## config.mk

```make
export PLATFORM = ihp-sg13g2
export DESIGN_NAME = miso_oversample_deserializer
export DESIGN_NICKNAME = d
export VERILOG_FILES = /design/src/rtl/miso_oversample_deserializer.sv
export SDC_FILE = /design/constraint.sdc
export NUM_CORES = 1
export LEC_CHECK = 0
export ABC_CLOCK_PERIOD_IN_PS = 1400
export BUFFER_PORTS_ARGS = -buffer_cell sg13g2_buf_2
export CORE_UTILIZATION = 55
export DETAILED_ROUTE_END_ITERATION = 10
export PLACE_DENSITY_LB_ADDON = 0.1
export SYNTH_ARGS = -nofsm -noshare
export SYNTH_HDL_FRONTEND = slang
export SYNTH_SLANG_ARGS = --single-unit
```

## constraint.sdc

```tcl
create_clock -name dataclk -period 1.4 [get_ports dataclk]
set_input_delay 0 -clock dataclk [delete_from_list [all_inputs] [get_ports dataclk]]
set_output_delay 0 -clock dataclk [all_outputs]
set_load 0.01 [all_outputs]
```

## src/rtl/miso_oversample_deserializer.sv

```systemverilog
// Oversampled MISO deserializer: per-frame phase lag, one WORD_BITS word per channel.
// Optional MISO_MAJORITY_VOTE_EN: each bit is the 2-of-3 vote of samples d, d+1, d+2.
module miso_oversample_deserializer #(
  parameter int OSR       = 4,
  parameter int WORD_BITS = 32,
  parameter int DELAY_MAX = 9,
  parameter int NUM_CH    = 2,
  parameter int PW        = 4
) (
  input  logic                        dataclk,
  input  logic                        reset_n,
  input  logic                        sample_en,
  input  logic [NUM_CH-1:0]           miso_in,
  input  logic                        frame_start,
  input  logic [PW-1:0]               phase_select,
  output logic [NUM_CH*WORD_BITS-1:0] word_out,
  output logic                        word_valid,
  output logic                        frame_abort,
  output logic                        busy
);

`ifdef MISO_MAJORITY_VOTE_EN
  localparam int VOTE_SPAN = 2;
`else
  localparam int VOTE_SPAN = 0;
`endif
  localparam int N_LEN = WORD_BITS * OSR + DELAY_MAX + VOTE_SPAN;
  localparam int N_MV  = WORD_BITS * OSR + DELAY_MAX + 2;
  localparam int CW    = $clog2(N_MV + 1);
  localparam int LW    = PW + 1;
  localparam int SW    = $clog2(OSR);
  localparam int BW    = $clog2(WORD_BITS + 1);

  typedef enum logic {IDLE, COLLECT} state_t;

  state_t               state_q, state_d;
  logic [CW-1:0]        cnt_q, cnt_d;
  logic [LW-1:0]        lag_q, lag_d;
  logic [SW-1:0]        sub_q, sub_d;
  logic [BW-1:0]        bits_q, bits_d;
  logic [WORD_BITS-1:0] sh_q [NUM_CH];
  logic [WORD_BITS-1:0] sh_d [NUM_CH];
  logic [NUM_CH*WORD_BITS-1:0] word_d;
  logic                 valid_d, abort_d, take;
  logic [PW-1:0]        ph_clamp;
  logic                 bit_val;
`ifdef MISO_MAJORITY_VOTE_EN
  logic [1:0]           hist_q [NUM_CH];
  logic [1:0]           hist_d [NUM_CH];
`endif

  assign busy = (state_q == COLLECT);

  // Instead of storing the whole frame, a lag counter skips the first ph(+vote span)
  // samples and an OSR sub-counter picks every OSR-th sample after that.
  always_comb begin
    state_d  = state_q;
    cnt_d    = cnt_q;
    lag_d    = lag_q;
    sub_d    = sub_q;
    bits_d   = bits_q;
    sh_d     = sh_q;
    word_d   = word_out;
    valid_d  = 1'b0;
    abort_d  = 1'b0;
    take     = 1'b0;
    bit_val  = 1'b0;
    ph_clamp = (phase_select > PW'(DELAY_MAX)) ? PW'(DELAY_MAX) : phase_select;
`ifdef MISO_MAJORITY_VOTE_EN
    hist_d   = hist_q;
`endif

    if (frame_start) begin
      state_d = COLLECT;
      cnt_d   = '0;
      lag_d   = LW'(ph_clamp) + LW'(VOTE_SPAN);
      sub_d   = '0;
      bits_d  = '0;
      abort_d = (state_q == COLLECT);
    end

    if (sample_en && state_d == COLLECT) begin
      cnt_d = cnt_d + CW'(1);
      if (lag_d != '0) begin
        lag_d = lag_d - LW'(1);
      end else begin
        take  = (sub_d == '0) && (bits_d < BW'(WORD_BITS));
        if (take) bits_d = bits_d + BW'(1);
        sub_d = (sub_d == SW'(OSR - 1)) ? '0 : sub_d + SW'(1);
      end
      for (int c = 0; c < NUM_CH; c++) begin
`ifdef MISO_MAJORITY_VOTE_EN
        bit_val   = (hist_q[c][1] & hist_q[c][0]) | (hist_q[c][1] & miso_in[c]) |
                    (hist_q[c][0] & miso_in[c]);
        hist_d[c] = {hist_q[c][0], miso_in[c]};
`else
        bit_val   = miso_in[c];
`endif
        if (take) sh_d[c] = {sh_d[c][WORD_BITS-2:0], bit_val};
      end
      if (cnt_d == CW'(N_LEN)) begin
        state_d = IDLE;
        valid_d = 1'b1;
        for (int c = 0; c < NUM_CH; c++) word_d[c*WORD_BITS +: WORD_BITS] = sh_d[c];
      end
    end
  end

  always_ff @(posedge dataclk) begin
    if (!reset_n) begin
      state_q     <= IDLE;
      cnt_q       <= '0;
      lag_q       <= '0;
      sub_q       <= '0;
      bits_q      <= '0;
      word_out    <= '0;
      word_valid  <= 1'b0;
      frame_abort <= 1'b0;
      for (int c = 0; c < NUM_CH; c++) begin
        sh_q[c] <= '0;
`ifdef MISO_MAJORITY_VOTE_EN
        hist_q[c] <= '0;
`endif
      end
    end else begin
      state_q     <= state_d;
      cnt_q       <= cnt_d;
      lag_q       <= lag_d;
      sub_q       <= sub_d;
      bits_q      <= bits_d;
      word_out    <= word_d;
      word_valid  <= valid_d;
      frame_abort <= abort_d;
      for (int c = 0; c < NUM_CH; c++) begin
        sh_q[c] <= sh_d[c];
`ifdef MISO_MAJORITY_VOTE_EN
        hist_q[c] <= hist_d[c];
`endif
      end
    end
  end

endmodule

```

==> results.cfg, run 1 <==
[status]
status = finished with violations
violations = fanout limit

[floorplanning]
io_pins = 77
std_cell_rows = 42
start_util_pct = 55.8
die_area_um2 = 38200
nWellTaps = 0
core_um2 = 25400
fp.dieH_um = 196
die_w_um = 196

[global_route]
grt_pass1_wl_um = 40600
grt_max_degree = 17
grt_util_all_layers_pct = 8.82
grt_pass1_vias = 6432
metal2_usage_pct = 23.3
antenna_found_initial = 0
use_metal4_pct = 0.162
grt.overflow.total = 0
use_metal3_pct = 13.0
top_usage_layer = Metal2

[worst_setup_path]
critPathLaunchType = flip-flop
worst-setup-path-type = reg -> reg
r2r-end = word_out[20]$_SDFFE_PN0P_
rr_worst_depth = 8
required_ns = 1.65
rr_startpoint = cnt_q[0]$_SDFF_PN0_
path_max_fanout = 8
crit_arrival_ns = 1.58
setup.worst_path.end_class = flip-flop
r2r_slack_ns = 0.07

[route]
vias_per_cell = 5.51
ant_nets = 0
drc_errors = 0
drt-initial-drc-count = 288
wire_per_inst_um = 22.2
routed_wl_um = 24900
dr_total_vias = 6194
firstDrtPassIters = 4

[hold_path]
min_to = lag_q[3]$_SDFF_PN0_
hp-start = phase_select[3]
whs_path_depth = 4
min_path_type = in -> reg

[sta]
layout_setup_ws_ns = 0.0704
setup_tns_ns = 0
period_minus_slack_ns = 1.33
setup_viol = 0
drv_fanout = 1
fmax_mhz = 752
slew_headroom_pct = 90.9
slew_viol_final = 0
skew_ns = 0.00753
min_period_over_period_pct = 95.0
worstMarginPinSlew_ns = 0.228
finalHoldViolations = 0

[cts]
cts_buffers = 49
cts_tree = done
clk_latency_ns = 0.37
path_clk_slew_ns = 0.03
clock_path_buffers = 3
clockRootBuffer = buf_8
htreeDepth = 5
clock_sinks = 152

[final_layout]
layout_common_cells = dfrbpq_1 (152), tiehi (152), nand2_1 (137)
finalInstanceArea_um2 = 18100
drive_gt1_share_pct = 16.6
num_antenna_cells = 0
fin_nets = 1129
instances_no_fill = 1125
area_delta_synth_final_pct = 27.6

[pwr]
fin_total_pwr_uw = 11300
p_leak_uw = 0.585
vdd_drop_max_uv = 10300
p_per_area_nw_per_um2 = 625

[placement]
dpl_cell_area_um2 = 16400
dp_slack_ns = -0.0344
place_congestion = 0.493
place.port_buffers = 76
dpl.hpwl_um = 18500
dp.cells = 1058

[yosys]
syn_area_per_cell_um2 = 18.1
yosysUniqueCellTypes = 31
ys_seq_area_share_pct = 52.5
synth_warnings = 1
netlist_area_um2 = 14200
synth_cells = 783
synth-seq-cells = 152

[flow_run]
max_cap_violations = 0
[worst max path at each step]
stage                         from                   endpoint  slack [ns]  depth (start not counted)
6_report       cnt_q[0]$_SDFF_PN0_  word_out[20]$_SDFFE_PN0P_        0.07                          8
5_1_grt        lag_q[2]$_SDFF_PN0_      sh_q[25]$_SDFFE_PN0P_       -0.03                          8
4_1_cts        cnt_q[1]$_SDFF_PN0_  word_out[14]$_SDFFE_PN0P_       0.004                          8
3_5_place_dp   cnt_q[1]$_SDFF_PN0_  word_out[43]$_SDFFE_PN0P_       -0.03                          8
3_3_place_gp   cnt_q[1]$_SDFF_PN0_  word_out[43]$_SDFFE_PN0P_        0.04                          8
2_1_floorplan  sub_q[1]$_SDFF_PN0_  word_out[36]$_SDFFE_PN0P_        0.20                          9
[per-layer routing]
| metal | wire [um] | vias up | share of wire, % |
|---|---|---|---|
| Metal5 | 0 | - | 0 |
| Metal4 | 675 | 0 | 2.7 |
| Metal3 | 10100 | 136 | 41 |
| Metal2 | 14100 | 2758 | 57 |
| Metal1 | - | 3300 | - |
[per-stage QoR]
step                      util, %  hold WS (ns)
after floorplan                 -         0.106
after global placement       64.4         0.189
after detailed placement     64.4         0.193
after CTS                    70.9        0.0134
after global routing         71.3        0.0194
final                        71.3        0.0238
[state kept, by name, summed over array words and instances, names as in the netlist]
register	flops
word_valid	1
busy	1
word_out	64
sub_q	2
lag_q	5
sh_q	64
frame_abort	1
cnt_q	8
bits_q	6
[cells in the mapped netlist, drive strengths merged]
library cell / number / area share [%]
xor2: 4 / 0.41
nor4: 10 / 0.84
mux2: 67 / 8.6
nor3: 8 / 0.56
dfrbpq: 152 / 53
and3: 4 / 0.36
xnor2: 11 / 1.1
nand2: 139 / 7.1
nand2b: 65 / 4.2
tiehi: 1 / 0.051
buf: 66 / 6.6
nand4: 2 / 0.15
inv: 11 / 0.42
a21o: 66 / 5.9
nor2b: 4 / 0.28
a21oi: 132 / 8.5
nand3: 4 / 0.26
o21ai: 5 / 0.32
a22oi: 4 / 0.31
nor2: 25 / 1.3
and2: 3 / 0.19
[area by class of cell]
cell class                      instances  area, um^2
Inverter                               11        59.9
Tie cell                              152        1100
Sequential cell                       152        7450
Clock buffer                           49        1500
Clock inverter                          8        43.5
Timing Repair Buffer                  200        2150
Fill cell                            1138        7290
Multi-Input combinational cell        553        5780
[worst max-delay path: stages (launching register included)]
cell	delay [ns]
dfrbpq_1	0.23
nand2_2	0.10
nor3_2	0.13
mux2_1	0.17
buf_4	0.13
buf_4	0.12
buf_2	0.13
a21oi_1	0.08
a21o_1	0.12
[repair_timing]
| item | CTS | global route |
|---|---|---|
| endpoints found under the hold margin | 7 | 0 |
| setup buffers | 0 | 5 |
| resized for setup | 1 | 12 |
| pin swaps | 0 | 3 |
| endpoints found under the setup margin | 8 | 79 |
| hold buffers | 5 | 0 |
[power breakdown]
part | internal, uW | switching (uW)
registers | 5910 | 9.87
logic | 254 | 246
clock network | 3400 | 1480
[cell families (layout without fill, tap and decap cells)]
logic type,after synthesis,count (layout),share of synthesized area (%)
xor gates and xnor gates,15,15,1.54
other,1,152,0.0512
AOI/OAI and AO/OA,207,207,15.0
DFF,152,152,52.5
and+or+nand+nor,264,264,15.3
muxes,67,67,8.58
buffers and inverters,77,268,6.99
(Power assumes the default switching activity.)
==> run 2: changes to the inputs <==
- MAX_ROUTING_LAYER: not set -> Metal4
- SETUP_SLACK_MARGIN: not set -> 0.3
==> run 2 against run 1 <==
  * The run still ends with fanout limit unresolved
  * Fmax down 0.39%
  * Via count up 5.2%
  * Utilization up 8.4 points
  * Sequential share of layout area down 4.2 points
  * Power up 3.1%
  * Worst hold slack better by 0.0077 ns
  * Wire length up 14%
  * Design area up 12%
  * Clock skew down 0.0026 ns
  * Cell count up 3.6%
  * Count of clock-buffer cells in the layout up 2
  * Register-to-register slack about the same
==> results.cfg, run 2 (synthesized netlist as in run 1, its figures left out) <==
[final_layout]
fin_nets = 1168
layout.cells.most_common = tiehi
finalInstanceArea_um2 = 20200
num_antenna_cells = 0
area_delta_synth_final_pct = 42.6
layout_common_cells = tiehi (152), dfrbpq_1 (141), buf_2 (95)
nFillCells = 905
drive_gt1_share_pct = 30.0
final_util_pct = 79.7
largestRegisters = sh_q (64), word_out (64), cnt_q (8)

[global_route]
grt_pass1_vias = 6675
grt_pass1_wl_um = 43400
grt_max_degree = 17
grt_util_all_layers_pct = 13.1
antenna_found_initial = 0
grt.overflow.total = 0

[cts]
htreeDepth = 5
clock_path_buffers = 3
clock_sinks = 152
cts_tree = done
path_clk_slew_ns = 0.03
cts_buffers = 49
clk_latency_ns = 0.37
clockRootBuffer = buf_8

[sta]
min_period_over_period_pct = 95.3
slew_viol_final = 0
worstMarginPinSlew_ns = 0.299
setup_tns_ns = 0
setup_viol = 0
layout_setup_ws_ns = 0.0652
finalHoldViolations = 0
period_minus_slack_ns = 1.33
fmax_mhz = 749
rsz0062_at_grt = yes
slew_headroom_pct = 88.1
hold_ws_ns = 0.0315
skew_ns = 0.00495
drv_fanout = 1

[worst_setup_path]
crit_path_max_incr_delay_ns = 0.19
crit_arrival_ns = 1.57
setup.worst_path.end_class = flip-flop
r2r_slack_ns = 0.07
slowest_stage = dfrbpq_2
required_ns = 1.63
crit_path_cell_trace = nor4_2 -> a22oi_1 -> buf_4 -> nor3_2 -> buf_8 -> buf_16 -> buf_8 -> nand2b_2 -> a21oi_2
path_max_fanout = 5
rr_worst_depth = 9
critPathMostFrequentCell = buf_8
critPathLaunchType = flip-flop
worst-setup-path-type = reg -> reg

[placement]
dpl.hpwl_um = 18300
place.port_buffers = 76
dp_slack_ns = 0.0122
dpl_cell_area_um2 = 16100
place_congestion = 0.618

[route]
routed_wl_um = 28500
metal2_length_um = 17100
metal3_wirelength_um = 10700
routed.top_layer = Metal4
drc_errors = 0
wire_per_inst_um = 24.4
vias_per_cell = 5.59
firstDrtPassIters = 4
wl_metal4_um = 694
ant_nets = 0
drt-initial-drc-count = 356
dr_total_vias = 6514

[status]
status = finished with violations
violations = fanout limit

[floorplanning]
fp.dieH_um = 196
die_w_um = 196
io_pins = 77
start_util_pct = 55.8
std_cell_rows = 42
core_um2 = 25400
nWellTaps = 0
die_area_um2 = 38200

[pwr]
vdd_drop_max_uv = 14200
p_per_area_nw_per_um2 = 576
p_leak_uw = 0.527

[flow_run]
max_cap_violations = 0

[hold_path]
min_path_type = in -> reg
whs_path_depth = 4
[run 2: final timing paths]
check	start	endpoint
setup reg to reg	sub_q[0]$_SDFF_PN0_	sh_q[4]$_SDFFE_PN0P_
hold / removal	phase_select[1]	lag_q[1]$_SDFF_PN0_
hold reg to reg	bits_q[5]$_SDFF_PN0_	bits_q[5]$_SDFF_PN0_
setup / recovery	sub_q[0]$_SDFF_PN0_	sh_q[4]$_SDFFE_PN0P_
[run 2: stage by stage]
stage          cells  power [uW]
2_1_floorplan    934        6330
3_3_place_gp    1054        6370
3_5_place_dp    1054        6380
4_1_cts         1154       11500
5_1_grt         1166       11900
6_report        1166       11700
[run 2: cell type report]
type / instances / area [um^2] / share of cell area [%]
timing repair buffer: 239 / 3720 / 18.4
inverter: 11 / 72.6 / 0.359
sequential: 152 / 7470 / 36.9
tie: 152 / 1100 / 5.46
clock buffer: 51 / 1520 / 7.51
clock inverter: 8 / 43.5 / 0.215
multi-input combinational: 553 / 6290 / 31.1
[run 2: critical path: cells and delay by family (launching register included)]
family	cells	cell delay, ns
and+or+nand+nor	3	0.44
DFF	1	0.19
AOI/OAI and AO/OA	2	0.16
buffers and inverters	4	0.40
[run 2: report_power, final]
part | switching [uW] | internal [uW]
registers | 8.35 | 5910
clock network | 1530 | 3420
logic | 322 | 460
[run 2: what timing repair did]
action                     in CTS  in global routing
hold buffers                    7                  0
resized for setup             162                116
setup buffers                  34                 12
setup endpoints to repair     144                149
pin swaps                      49                 84
hold endpoints to repair        9                  0
[run 2: routing by layer]
metal | track usage [%] | vias to the layer above
Metal5 | - | -
Metal2 | 25.9 | 2974
Metal4 | 0.231 | 0
Metal1 | - | 3396
Metal3 | 13.2 | 144
==> run 3: changes to the inputs <==
- SETUP_SLACK_MARGIN: 0.3 -> 0.05
- SLEW_MARGIN: not set -> 20
==> run 3 against run 2 <==
  * The run still ends with fanout limit unresolved
  * Clock power fell by 1%
  * Cell count fell by 3.2%
  * Clock skew rose by 0.0014 ns
  * Critical path depth rose by 1
  * Fmax rose by 4.1%
  * Power fell by 2.9%
  * Die area did not move
  * Non-clock buffer count fell by 35
  * Sequential cell count did not move
  * Combinational power fell by 34%
==> results.cfg, run 3 (synthesized netlist as in run 1, its figures left out) <==
[route]
firstDrtPassIters = 4
drc_errors = 0
ant_nets = 0
routed_wl_um = 25100
dr_total_vias = 6167
drt-initial-drc-count = 282
vias_per_cell = 5.46
wire_per_inst_um = 22.2

[pwr]
p_per_area_nw_per_um2 = 622
p_int_uw = 9570
p_seq_share_pct = 52.3
p_clk_share_pct = 43.1
vdd_drop_max_uv = 10500
p_sw_uw = 1740
p_sw_share_pct = 15.4
p_leak_uw = 0.581
combPwrFrac_pct = 4.6

[sta]
layout_setup_ws_ns = 0.118
period_minus_slack_ns = 1.28
skew_ns = 0.00632
drv_fanout = 1
slew_viol_final = 0
rsz0062_at_grt = no
fmax_mhz = 780
worstMarginPinSlew_ns = 0.224
setup_viol = 0
min_period_over_period_pct = 91.6
slew_headroom_pct = 91.1
finalHoldViolations = 0

[final_layout]
finalInstanceArea_um2 = 18200
largestRegisters = sh_q (64), word_out (64), cnt_q (8)
layout.cells.most_common = tiehi
drive_gt1_share_pct = 18.1
num_antenna_cells = 0
layout_common_cells = tiehi (152), dfrbpq_1 (146), nand2_1 (137)
area_delta_synth_final_pct = 28.5
fin_nets = 1133

[worst_setup_path]
critPathMostFrequentCell = buf_2
setup.worst_path.end_class = flip-flop
path_max_fanout = 8
worst-setup-path-type = in -> reg
slowest_stage = dlygate4sd3_1
cpLargestDelayFamily = buffers and inverters
critical_path_buf_inv_count = 5
crit_path_cell_trace = dlygate4sd3_1 -> buf_2 -> nand2b_2 -> nor3_2 -> mux2_2 -> buf_4 -> buf_1 -> buf_2 -> a21oi_1 -> a21o_1
critPathLaunchType = input port
crit_path_max_incr_delay_ns = 0.36
required_ns = 1.65
crit_arrival_ns = 1.53

[floorplanning]
die_w_um = 196
std_cell_rows = 42
nWellTaps = 0
fp.dieH_um = 196
core_um2 = 25400
io_pins = 77
die_area_um2 = 38200
start_util_pct = 55.8

[cts]
htreeDepth = 5
cts_buffers = 49
clk_latency_ns = 0.37
clock_sinks = 152
cts_tree = done
clock_path_buffers = 3
path_clk_slew_ns = 0.02
clockRootBuffer = buf_8

[global_route]
antenna_found_initial = 0
grt_util_all_layers_pct = 12.3
grt_pass1_vias = 6519
grt_max_degree = 17
grt_pass1_wl_um = 40900
grt.overflow.total = 0

[placement]
dpl_cell_area_um2 = 16400
place.port_buffers = 76
dpl.hpwl_um = 18500
dp_slack_ns = -0.0344
place_congestion = 0.612

[status]
violations = fanout limit
status = finished with violations

[flow_run]
max_cap_violations = 0

[hold_path]
min_path_type = in -> reg
-- run 3: power by group through the flow --
stage               clock (uW)  sequential (uW)  combinational (uW)
finish                    4880             5920                 518
global route              5150             5910                 558
CTS                       4940             5910                 488
detailed placement           0             5960                 472
global placement             0             5960                 463
floorplan                    0             5960                 351
-- run 3: final timing paths --
check / from / endpoint / slack [ns] / cells after the start
hold reg to reg: bits_q[4]$_SDFF_PN0_ / bits_q[5]$_SDFF_PN0_ / 0.30 / 2
setup / recovery: frame_start / word_out[43]$_SDFFE_PN0P_ / 0.12 / 10
setup reg to reg: cnt_q[2]$_SDFF_PN0_ / word_out[43]$_SDFFE_PN0P_ / 0.13 / 8
hold / removal: sample_en / cnt_q[0]$_SDFF_PN0_ / 0.02 / 5
-- run 3: worst register-to-register path, delay by kind of cell, from the launching register on --
kind,cells,stage delay [ns]
and+or+nand+nor,2,0.21
AOI/OAI and AO/OA,2,0.19
DFF,1,0.20
buffers and inverters,3,0.34
muxes,1,0.22
-- run 3: metrics by stage --
stage	utilization [%]	total power, uW	hold WS, ns	cells	setup TNS (ns)
2_1_floorplan	-	6310	0.106	934	0
3_3_place_gp	64.4	6420	0.189	1058	0
3_5_place_dp	64.4	6430	0.193	1058	-0.0823
4_1_cts	71.0	11300	0.0134	1124	0
5_1_grt	71.8	11600	0.0149	1129	0
6_report	71.8	11300	0.0202	1129	0
-- run 3: layout make-up --
class	instances	area [um^2]
Tie cell	152	1100
Clock buffer	49	1500
Sequential cell	152	7460
Fill cell	1125	7170
Inverter	11	59.9
Timing Repair Buffer	204	2220
Clock inverter	8	43.5
Multi-Input combinational cell	553	5820
-- run 3: metal layers --
metal / up-vias / wire (um) / global-route usage (%)
Metal1: 3306 / - / -
Metal2: 2760 / 14400 / 23.6
Metal3: 101 / 10200 / 13.0
Metal4: 0 / 535 / 0.162
Metal5: - / 0 / -
-- run 3: repair_timing --
item | CTS | global route
resized for setup | 3 | 29
setup endpoints to repair | 35 | 111
endpoints found under the hold margin | 7 | 0
setup buffers | 4 | 5
hold buffers | 5 | 0
pin swaps | 2 | 7
